<file path="src/rtl/dds_bus_pkg.sv">
// rtl/dds_bus_pkg.sv - shared states, timing defaults and DDS register map for the bus arbiter
package dds_bus_pkg;

  typedef enum logic [2:0] {
    ST_INIT,
    ST_IDLE,
    ST_SETUP,
    ST_STROBE,
    ST_HOLD,
    ST_WAIT,
    ST_UPDATE
  } state_e;

  localparam int unsigned DEF_SETUP_CYC = 1;
  localparam int unsigned DEF_WR_CYC    = 2;
  localparam int unsigned DEF_HOLD_CYC  = 1;
  localparam int unsigned DEF_UD_CYC    = 4;
  localparam int unsigned DEF_MRST_CYC  = 8;

  localparam logic [4:0] ADDR_CTRL    = 5'h1F;
  localparam logic [4:0] ADDR_FTW1_LO = 5'h04;
  localparam logic [4:0] ADDR_FTW1_HI = 5'h09;
  localparam logic [4:0] ADDR_FTW2_LO = 5'h0A;
  localparam logic [4:0] ADDR_FTW2_HI = 5'h0F;
  localparam logic [4:0] ADDR_DFW_LO  = 5'h10;
  localparam logic [4:0] ADDR_DFW_HI  = 5'h15;
  localparam logic [4:0] ADDR_RAMP_LO = 5'h1A;
  localparam logic [4:0] ADDR_RAMP_HI = 5'h1C;

  // A state lasting n cycles is entered with the timer loaded to n-1.
  function automatic logic [7:0] dur_load(input int unsigned n);
    return 8'(n - 1);
  endfunction

endpackage

</file>
<file path="src/rtl/dds_bus_timer.sv">
// rtl/dds_bus_timer.sv - 8-bit loadable down-counter with zero flag, shared by all timed states
module dds_bus_timer (
  input  logic       clk_i,
  input  logic       rst_i,
  input  logic       load_i,
  input  logic [7:0] value_i,
  output logic       zero_o
);

  logic [7:0] cnt_q, cnt_d;

  always_comb begin
    cnt_d = cnt_q;
    if (load_i)
      cnt_d = value_i;
    else if (cnt_q != 8'd0)
      cnt_d = cnt_q - 8'd1;
  end

  always_ff @(posedge clk_i or posedge rst_i) begin
    if (rst_i) cnt_q <= 8'd0;
    else       cnt_q <= cnt_d;
  end

  assign zero_o = (cnt_q == 8'd0);

endmodule

</file>
<file path="src/rtl/dds_bus_arbiter.sv">
// rtl/dds_bus_arbiter.sv - two-requester round-robin arbiter sequencing AD9852-style parallel writes
module dds_bus_arbiter
  import dds_bus_pkg::*;
#(
  parameter int unsigned SETUP_CYC = DEF_SETUP_CYC,
  parameter int unsigned WR_CYC    = DEF_WR_CYC,
  parameter int unsigned HOLD_CYC  = DEF_HOLD_CYC,
  parameter int unsigned UD_CYC    = DEF_UD_CYC,
  parameter int unsigned MRST_CYC  = DEF_MRST_CYC
) (
  input  logic       clk_i,
  input  logic       rst_i,
  input  logic       req0_i,
  input  logic       req1_i,
  input  logic [4:0] addr0_i,
  input  logic [4:0] addr1_i,
  input  logic [7:0] data0_i,
  input  logic [7:0] data1_i,
  input  logic       last0_i,
  input  logic       last1_i,
  output logic       ack0_o,
  output logic       ack1_o,
  output logic       done0_o,
  output logic       done1_o,
  output logic [4:0] aout_o,
  output logic [7:0] dout_o,
  output logic       wrb_o,
  output logic       udclk_o,
  output logic       mreset_o,
  output logic       busy_o
);

  state_e     state_q, state_d;
  logic       gnt_q, pref_q, last_q, armed_q;
  logic       capture, cap_gnt, req_g, done_evt;
  logic       tmr_load, tmr_zero;
  logic [7:0] tmr_val;

  dds_bus_timer u_timer (
    .clk_i  (clk_i),
    .rst_i  (rst_i),
    .load_i (tmr_load),
    .value_i(tmr_val),
    .zero_o (tmr_zero)
  );

  assign req_g    = gnt_q ? req1_i : req0_i;
  assign done_evt = (state_q == ST_UPDATE) && (state_d == ST_IDLE);

  always_comb begin
    state_d  = state_q;
    capture  = 1'b0;
    cap_gnt  = gnt_q;
    tmr_load = 1'b0;
    tmr_val  = 8'd0;
    case (state_q)
      // First INIT cycle arms the timer, so MRESET spans exactly MRST_CYC cycles.
      ST_INIT: begin
        if (!armed_q) begin
          if (MRST_CYC <= 1) begin
            state_d = ST_IDLE;
          end else begin
            tmr_load = 1'b1;
            tmr_val  = 8'(MRST_CYC - 2);
          end
        end else if (tmr_zero) begin
          state_d = ST_IDLE;
        end
      end
      ST_IDLE: begin
        if (req0_i || req1_i) begin
          capture = 1'b1;
          cap_gnt = req1_i && (!req0_i || pref_q);
        end
      end
      ST_SETUP: begin
        if (tmr_zero) begin
          state_d  = ST_STROBE;
          tmr_load = 1'b1;
          tmr_val  = dur_load(WR_CYC);
        end
      end
      ST_STROBE: begin
        if (tmr_zero) begin
          state_d  = ST_HOLD;
          tmr_load = 1'b1;
          tmr_val  = dur_load(HOLD_CYC);
        end
      end
      ST_HOLD: begin
        if (tmr_zero) begin
          if (last_q) begin
            state_d  = ST_UPDATE;
            tmr_load = 1'b1;
            tmr_val  = dur_load(UD_CYC);
          end else if (req_g) begin
            capture = 1'b1;
          end else begin
            state_d = ST_WAIT;
          end
        end
      end
      ST_WAIT: begin
        if (req_g) capture = 1'b1;
      end
      ST_UPDATE: begin
        if (tmr_zero) state_d = ST_IDLE;
      end
      default: state_d = ST_INIT;
    endcase
    if (capture) begin
      state_d  = ST_SETUP;
      tmr_load = 1'b1;
      tmr_val  = dur_load(SETUP_CYC);
    end
  end

  always_ff @(posedge clk_i or posedge rst_i) begin
    if (rst_i) begin
      state_q  <= ST_INIT;
      armed_q  <= 1'b0;
      gnt_q    <= 1'b0;
      pref_q   <= 1'b0;
      last_q   <= 1'b0;
      aout_o   <= 5'd0;
      dout_o   <= 8'd0;
      wrb_o    <= 1'b1;
      udclk_o  <= 1'b0;
      mreset_o <= 1'b1;
      ack0_o   <= 1'b0;
      ack1_o   <= 1'b0;
      done0_o  <= 1'b0;
      done1_o  <= 1'b0;
      busy_o   <= 1'b1;
    end else begin
      state_q  <= state_d;
      armed_q  <= 1'b1;
      ack0_o   <= capture && !cap_gnt;
      ack1_o   <= capture && cap_gnt;
      done0_o  <= done_evt && !gnt_q;
      done1_o  <= done_evt && gnt_q;
      wrb_o    <= (state_d != ST_STROBE);
      udclk_o  <= (state_d == ST_UPDATE);
      mreset_o <= (state_d == ST_INIT);
      busy_o   <= (state_d != ST_IDLE);
      if (capture) begin
        gnt_q  <= cap_gnt;
        aout_o <= cap_gnt ? addr1_i : addr0_i;
        dout_o <= cap_gnt ? data1_i : data0_i;
        last_q <= cap_gnt ? last1_i : last0_i;
      end
      if (done_evt) pref_q <= ~gnt_q;
    end
  end

endmodule

</file>
<file path="config.mk">
export PLATFORM = asap7
export DESIGN_NAME = dds_bus_arbiter
export DESIGN_NICKNAME = d
export VERILOG_FILES = /design/src/rtl/dds_bus_pkg.sv /design/src/rtl/dds_bus_timer.sv /design/src/rtl/dds_bus_arbiter.sv
export SDC_FILE = /design/constraint.sdc
export NUM_CORES = 1
export LEC_CHECK = 0
export ABC_AREA = 1
export BUFFER_PORTS_ARGS = -buffer_cell BUFx2_ASAP7_75t_R
export CAP_MARGIN = 0
export CORE_MARGIN = 1
export CORE_UTILIZATION = 55
export CORNER = BC
export DETAILED_ROUTE_END_ITERATION = 6
export PLACE_DENSITY = 0.87
export SYNTH_ARGS = -nofsm -noshare
export SYNTH_HDL_FRONTEND = slang
export SYNTH_HIERARCHICAL = 1
export SYNTH_MINIMUM_KEEP_SIZE = 0
export SYNTH_SLANG_ARGS = --single-unit
</file>
<file path="constraint.sdc">
# times in ps, capacitances in fF
create_clock -name clk_i -period 340 [get_ports clk_i]
set_clock_uncertainty 5 [all_clocks]
set_input_delay 34 -clock clk_i [delete_from_list [all_inputs] [get_ports clk_i]]
set_output_delay 34 -clock clk_i [all_outputs]
set_load 0.5 [all_outputs]
</file>
==> results of run 1 <==
-- logic make-up after synthesis --
family	after synthesis	share of synthesized area
AOI/OAI and AO/OA	58	0.171
buffers and inverters	86	0.138
DFF	36	0.352
and+or+nand+nor	113	0.319
other	3	0.00338
xor gates and xnor gates	4	0.0165
-- path summary, 6_finish.rpt --
check	end	slack [ps]
worst max-delay path	u_timer/cnt_q[5]$_DFFE_PP0P_	52
worst min-delay path	u_timer/cnt_q[2]$_DFFE_PP0P_	11
worst max register to register	u_timer/cnt_q[5]$_DFFE_PP0P_	52
worst min register to register	done1_o$_DFF_PP0_	45
max in group asynchronous	busy_o$_DFF_PP1_	262
min in group clk_i	dout_o[0]$_DFFE_PP0P_	12
-- cell usage after synthesis (all sizes together) --
library cell,instances
AO22,1
INV,74
DFFASRHQN,36
AND3,1
OR2,1
AO21,5
TIELO,1
XOR2,4
AOI21,23
BUF,12
NAND2,54
OAI21,29
TIEHI,2
NOR2,33
NAND3,5
NOR3,14
AND2,4
OR3,1
-- layout make-up --
class | instances | area (um2) | area share
Inverter | 74 | 3.50 | 0.0758
Tie cell | 42 | 1.84 | 0.0398
Multi-Input combinational cell | 175 | 19.7 | 0.426
Timing Repair Buffer | 61 | 4.74 | 0.103
Clock buffer | 8 | 1.01 | 0.0218
Tap cell | 60 | 1.75 | 0.0379
Sequential cell | 36 | 13.6 | 0.296
-- per-stage QoR --
step	std cells	power, mW
after floorplan	339	0.680
after global placement	446	0.720
after detailed placement	447	0.736
after CTS	456	0.860
after global routing	456	0.888
final	456	0.857
-- power groups by stage --
stage | Sequential, mW | Combinational (mW) | Clock [mW]
floorplan | 0.250 | 0.430 | 0
global placement | 0.271 | 0.450 | 0
detailed placement | 0.272 | 0.464 | 0
CTS | 0.267 | 0.466 | 0.127
global route | 0.270 | 0.487 | 0.130
finish | 0.267 | 0.464 | 0.126
-- worst max-delay path: stages, from the launching register on --
cell and delay, ps:
DFFASRHQNx1 55, NAND2x2 20, NOR2x2 15, NAND3x1 17, INVx1 15, INVx3 13, NOR2x1 17, INVx1 12
OAI21x1 11, NAND2x1 10, INVx1 10, OR3x1 23, BUFx3 23, AO21x1 20, NOR2x1 9, NOR2x1 9
-- sequential cells by signal, indices dropped and copies added (netlist names), 3 cells and up --
register / flops
u_timer/cnt_q: 8
dout_o: 8
aout_o: 5
state_q: 3
-- layer usage --
metal	global-route usage	up-vias	wire (um)
M1	-	1037	-
M2	0.157	1319	216
M3	0.167	112	329
M4	0.0325	29	59
M5	0.0273	0	25
M6	0	0	0
M7	0	-	0
-- what timing repair did --
| action | 4_1_cts | 5_1_grt |
|---|---|---|
| hold endpoints to repair | 8 | 0 |
| resized for setup | 0 | 0 |
| setup buffers | 0 | 0 |
| hold buffers | 1 | 0 |
==> summary.md, run 1 <==
| Metric | Value |
|---|---|
| Dpl ws | `54.9 ps` |
| Placer Congestion | `0.569` |
| Die height | `10.4 um` |
| Yosys warning count | `33` |
| Final period util | `0.847` |
| Post-synth top area share | `0.352` |
| # DRC | `0` |
| DR iter-0 viols | `14` |
| Antenna Nets Post-Route | `0` |
| Leakage power | `around 23 nW` |
| CTS H-tree depth | `2` |
| Final worst slack | `approximately 52 ps` |
| RR Startpoint | `u_timer/cnt_q[0]$_DFFE_PP0P_` |
| Gr usage total | `0.0788` |
| Largest cells by area after synthesis | `DFFASRHQNx1 35%, NAND2x1 9.0%, OAI21x1 8.7%` |
| RSZ-0062 raised after global routing | `no` |
| Clock share of power | `0.147` |
| Max VDD drop | `4440 uV` |
| Setup-failing EPs final | `0` |
| TritonCTS clock tree | `done` |
| Part of the power in registers | `0.311` |
| Gate Count Post-Synth | `300` |
| Design area | `46.1 um2` |
| DP Area | `approximately 45 um2` |
| Core area | `67.8 um2` |
| # fillers | `approximately 380` |
| Final hold vios | `0` |
| Comb pwr share | `0.542` |
| Max-slew violations | `0` |
| Synthesis-stage register bit count | `36` |
| DR pass1 iterations | `3` |
| Fmax achieved | `approximately 3500 MHz` |
| Initial Utilization | `0.572` |
| Die width | `10.4 um` |
| CP endpoint kind | `flip-flop` |
| Worst-Margin Slew | `about 120 ps` |
| Share of layout cells above drive strength 1 | `0.260` |
| Total Neg Setup Slack | `0 ps` |
| Yosys top cell by area | `DFFASRHQNx1` |
| DR WL/cell | `1.38 um` |
| Vias/cell | `about 5.5` |
| Largest net degree at the start of global routing | `29` |
| Crit path required time | `approximately 370 ps` |
| Most frequent cells in the layout | `67 x INVx1, 58 x BUFx2, 40 x NAND2x1` |
| Crit path launch type | `flip-flop` |
| Register area share after synthesis | `0.352` |
| Syn_area_per_cell | `0.129 um2` |
| Worst setup startpoint | `u_timer/cnt_q[0]$_DFFE_PP0P_` |
| DP HPWL | `~520 um` |
| Hold Slack | `around 11 ps` |
| Die area | `108 um2` |
| Clock Latency Late Sink | `38 ps` |
| CTS buffer count | `5` |
| Mapped cell area | `38.8 um2` |
| P&R area growth vs syn | `18.9%` |
| CP arrival | `320 ps` |
| Worst slew margin | `0.640` |
| Final nets | `427` |
| Worst-path clk slew | `~23 ps` |
| Cells on worst reg2reg path | `15` |
| Psw | `0.385 mW` |
| Hold crit path type | `input pin to asynchronous set/reset pin` |
| Crit path kind | `flip-flop to flip-flop` |
| Vias in the first global route | `roughly 2600` |
| IO buf count | `52` |
| Layout Utilization | `0.681` |
| First-pass GRT wire length | `~1.1 mm` |
| Max-cap violations | `0` |
| CP max FO | `10` |
| Io pins | `53` |
| Congestion Overflow GR | `0` |
| Ant. Diodes | `0` |
| Cell Rows | `30` |
| Sw Share | `0.449` |
| Final wirelength | `631 um` |
| Most common cell after layout, fill and taps aside | `INVx1` |
| Clk buf depth | `2` |
| Root Driver | `BUFx2` |
| Run status | `completed` |
| Distinct cells, synth | `31` |
| Internal Power | `0.472 mW` |
| CTS sink count | `36` |
| Min Tclk post-route | `288 ps` |
| Pwr dens | `around 19000 nW/um2` |
| Vias | `roughly 2500` |
(Power assumes the default switching activity.)
==> inputs of run 2 (changes only) <==
==> constraint.sdc (replaced) <==
# times in ps, capacitances in fF
create_clock -name clk_i -period 290 [get_ports clk_i]
set_clock_uncertainty 5 [all_clocks]
set_input_delay 29 -clock clk_i [delete_from_list [all_inputs] [get_ports clk_i]]
set_output_delay 29 -clock clk_i [all_outputs]
set_load 0.5 [all_outputs]
==> summary.md, run 2 (same netlist as run 1, synthesis figures left out) <==
| Metric | Value |
|---|---|
| Design area | `between 40 and 50 um2` |
| Largest stage delay, worst path | `about 56 ps` |
| Worst reg2reg setup slack | `10 ps` |
| Clock Latency Late Sink | `39 ps` |
| Worst-Margin Slew | `approximately 130 ps` |
| IO buf count | `52` |
| CP arrival | `approximately 310 ps` |
| Largest net degree at the start of global routing | `22` |
| Total Neg Setup Slack | `0 ps` |
| Crit path launch type | `flip-flop` |
| Initial Utilization | `0.572` |
| Vias/cell | `5.59` |
| Final period util | `0.966` |
| Core area | `67.8 um2` |
| Run status | `completed` |
| Io pins | `53` |
| Regs by FF count | `dout_o x8, u_timer/cnt_q x8, aout_o x5` |
| Most frequent cell on the critical path | `INVx1` |
| Crit path required time | `322 ps` |
| WL M4 | `about 57 um` |
| Leakage power | `23.2 nW` |
| Die height | `10.4 um` |
| Worst slew margin | `0.594` |
| Final nets | `around 430` |
| Reg-to-Reg End | `u_timer/cnt_q[5]$_DFFE_PP0P_` |
| Cells on worst reg2reg path | `15` |
| # fillers | `~370` |
| Die area | `108 um2` |
| CP max FO | `10` |
| CTS buffer count | `5` |
| Cell Rows | `30` |
| Placer Congestion | `0.563` |
| DR WL/cell | `1.43 um` |
| Die width | `10.4 um` |
| Min Tclk post-route | `between 200 and 300 ps` |
| Gr usage total | `0.0796` |
| Most common cell after layout, fill and taps aside | `INVx1` |
| Final hold vios | `0` |
| Clk buf depth | `2` |
| Area of the multi-input gates | `slightly below 20 um2` |
| CTS sink count | `36` |
| WHS Path Cells | `5` |
| P&R area growth vs syn | `19.9%` |
| DR iter-0 viols | `35` |
| First-pass GRT wire length | `1.14 mm` |
| DP Area | `44.9 um2` |
| Ant. Diodes | `0` |
| Crit-path cells | `NAND2x2 > NOR2x2 > NAND3x1 > INVx1 > INVx3 > NOR2x2 > INVx1 > OAI21x1 > NAND2x1 > INVx1 > OR3x1 > BUFx3 > AO21x1 > NOR2x1 > NOR2x1` |
| RSZ-0062 raised after global routing | `no` |
| Hold crit path type | `input pin to flip-flop` |
| DP HPWL | `540 um` |
| Max-cap violations | `0` |
| Root Driver | `BUFx2` |
| Max VDD drop | `4210 uV` |
| Setup-failing EPs final | `0` |
| Hold Startpoint | `data1_i[5]` |
| Final wirelength | `662 um` |
| Vias in the first global route | `2704` |
| Critical-path top delay cell | `DFFASRHQNx1` |
| RR Startpoint | `u_timer/cnt_q[4]$_DFFE_PP0P_` |
| Congestion Overflow GR | `0` |
| Sequential Area | `between 10 and 15 um2` |
| Fmax achieved | `around 3600 MHz` |
| CTS H-tree depth | `2` |
| DR pass1 iterations | `2` |
| Antenna Nets Post-Route | `0` |
| Vias | `roughly 2600` |
| Pwr dens | `22000 nW/um2` |
| Share of layout cells above drive strength 1 | `0.274` |
| End of the worst hold path | `dout_o[5]$_DFFE_PP0P_` |
| Crit path kind | `flip-flop to flip-flop` |
| Max-slew violations | `0` |
| WL M3 | `352 um` |
| TritonCTS clock tree | `done` |
| CP endpoint kind | `flip-flop` |
| Worst-path clk slew | `approximately 27 ps` |
| WL M2 | `between 200 and 250 um` |
| # DRC | `0` |
| Most frequent cells in the layout | `67 x INVx1, 58 x BUFx2, 40 x NAND2x1` |
## run 2: worst max-delay path by stage
stage	startpoint	end	slack [ps]	cells past startpoint
6_report	u_timer/cnt_q[4]$_DFFE_PP0P_	u_timer/cnt_q[5]$_DFFE_PP0P_	10	15
5_1_grt	u_timer/cnt_q[4]$_DFFE_PP0P_	u_timer/cnt_q[7]$_DFFE_PP0P_	0.02	14
4_1_cts	u_timer/cnt_q[0]$_DFFE_PP0P_	u_timer/cnt_q[7]$_DFFE_PP0P_	0.5	14
3_5_place_dp	u_timer/cnt_q[0]$_DFFE_PP0P_	u_timer/cnt_q[5]$_DFFE_PP0P_	3	15
3_3_place_gp	u_timer/cnt_q[0]$_DFFE_PP0P_	u_timer/cnt_q[5]$_DFFE_PP0P_	10	15
2_1_floorplan	u_timer/cnt_q[0]$_DFFE_PP0P_	u_timer/cnt_q[5]$_DFFE_PP0P_	0.4	16
## run 2: per-stage QoR
stage / total power, mW / utilization / std cells / hold WS (ps) / worst slack [ps]
after CTS: 1.00 / 0.678 / 456 / 4.95 / 0.519
after global routing: 1.06 / 0.687 / 462 / 4.79 / 0.0247
after floorplan: 0.797 / - / 339 / 21.3 / 0.392
final: 1.03 / 0.687 / 462 / 5.23 / 9.82
after global placement: 0.847 / 0.662 / 447 / 34.6 / 10.2
after detailed placement: 0.857 / 0.662 / 447 / 35.9 / 2.53
## run 2: critical path: cells and delay by family, from the launching register on
| kind | cells | cell delay [ps] |
|---|---|---|
| buffers and inverters | 5 | 73 |
| AO/OA/AOI/OAI | 2 | 31 |
| AND/OR/NAND/NOR | 8 | 110 |
| flip-flops | 1 | 56 |
## run 2: layout make-up
type | instances | area share
sequential | 36 | 0.293
inverter | 74 | 0.0752
tie | 42 | 0.0395
multi-input combinational | 175 | 0.424
timing repair buffer | 67 | 0.109
clock buffer | 8 | 0.0216
tap | 60 | 0.0376
## run 2: timing repair
action,in CTS,in global routing
setup buffers,0,6
setup endpoints to repair,0,8
gates resized for setup,0,1
hold buffers,1,0
hold endpoints to repair,8,0
## run 2: metal layers
metal | vias to the layer above | GRT usage | part of all wire
M1 | 1049 | - | -
M2 | 1379 | 0.153 | 0.33
M3 | 125 | 0.173 | 0.53
M4 | 28 | 0.0322 | 0.086
M5 | 0 | 0.0288 | 0.045
M6 | 0 | 0 | 0
M7 | - | 0 | 0
## run 2: power breakdown
part           leakage, nW  internal, mW  switching [mW]
registers             3.98         0.246          0.0601
clock network        0.826        0.0851          0.0632
logic                 18.4         0.237           0.334
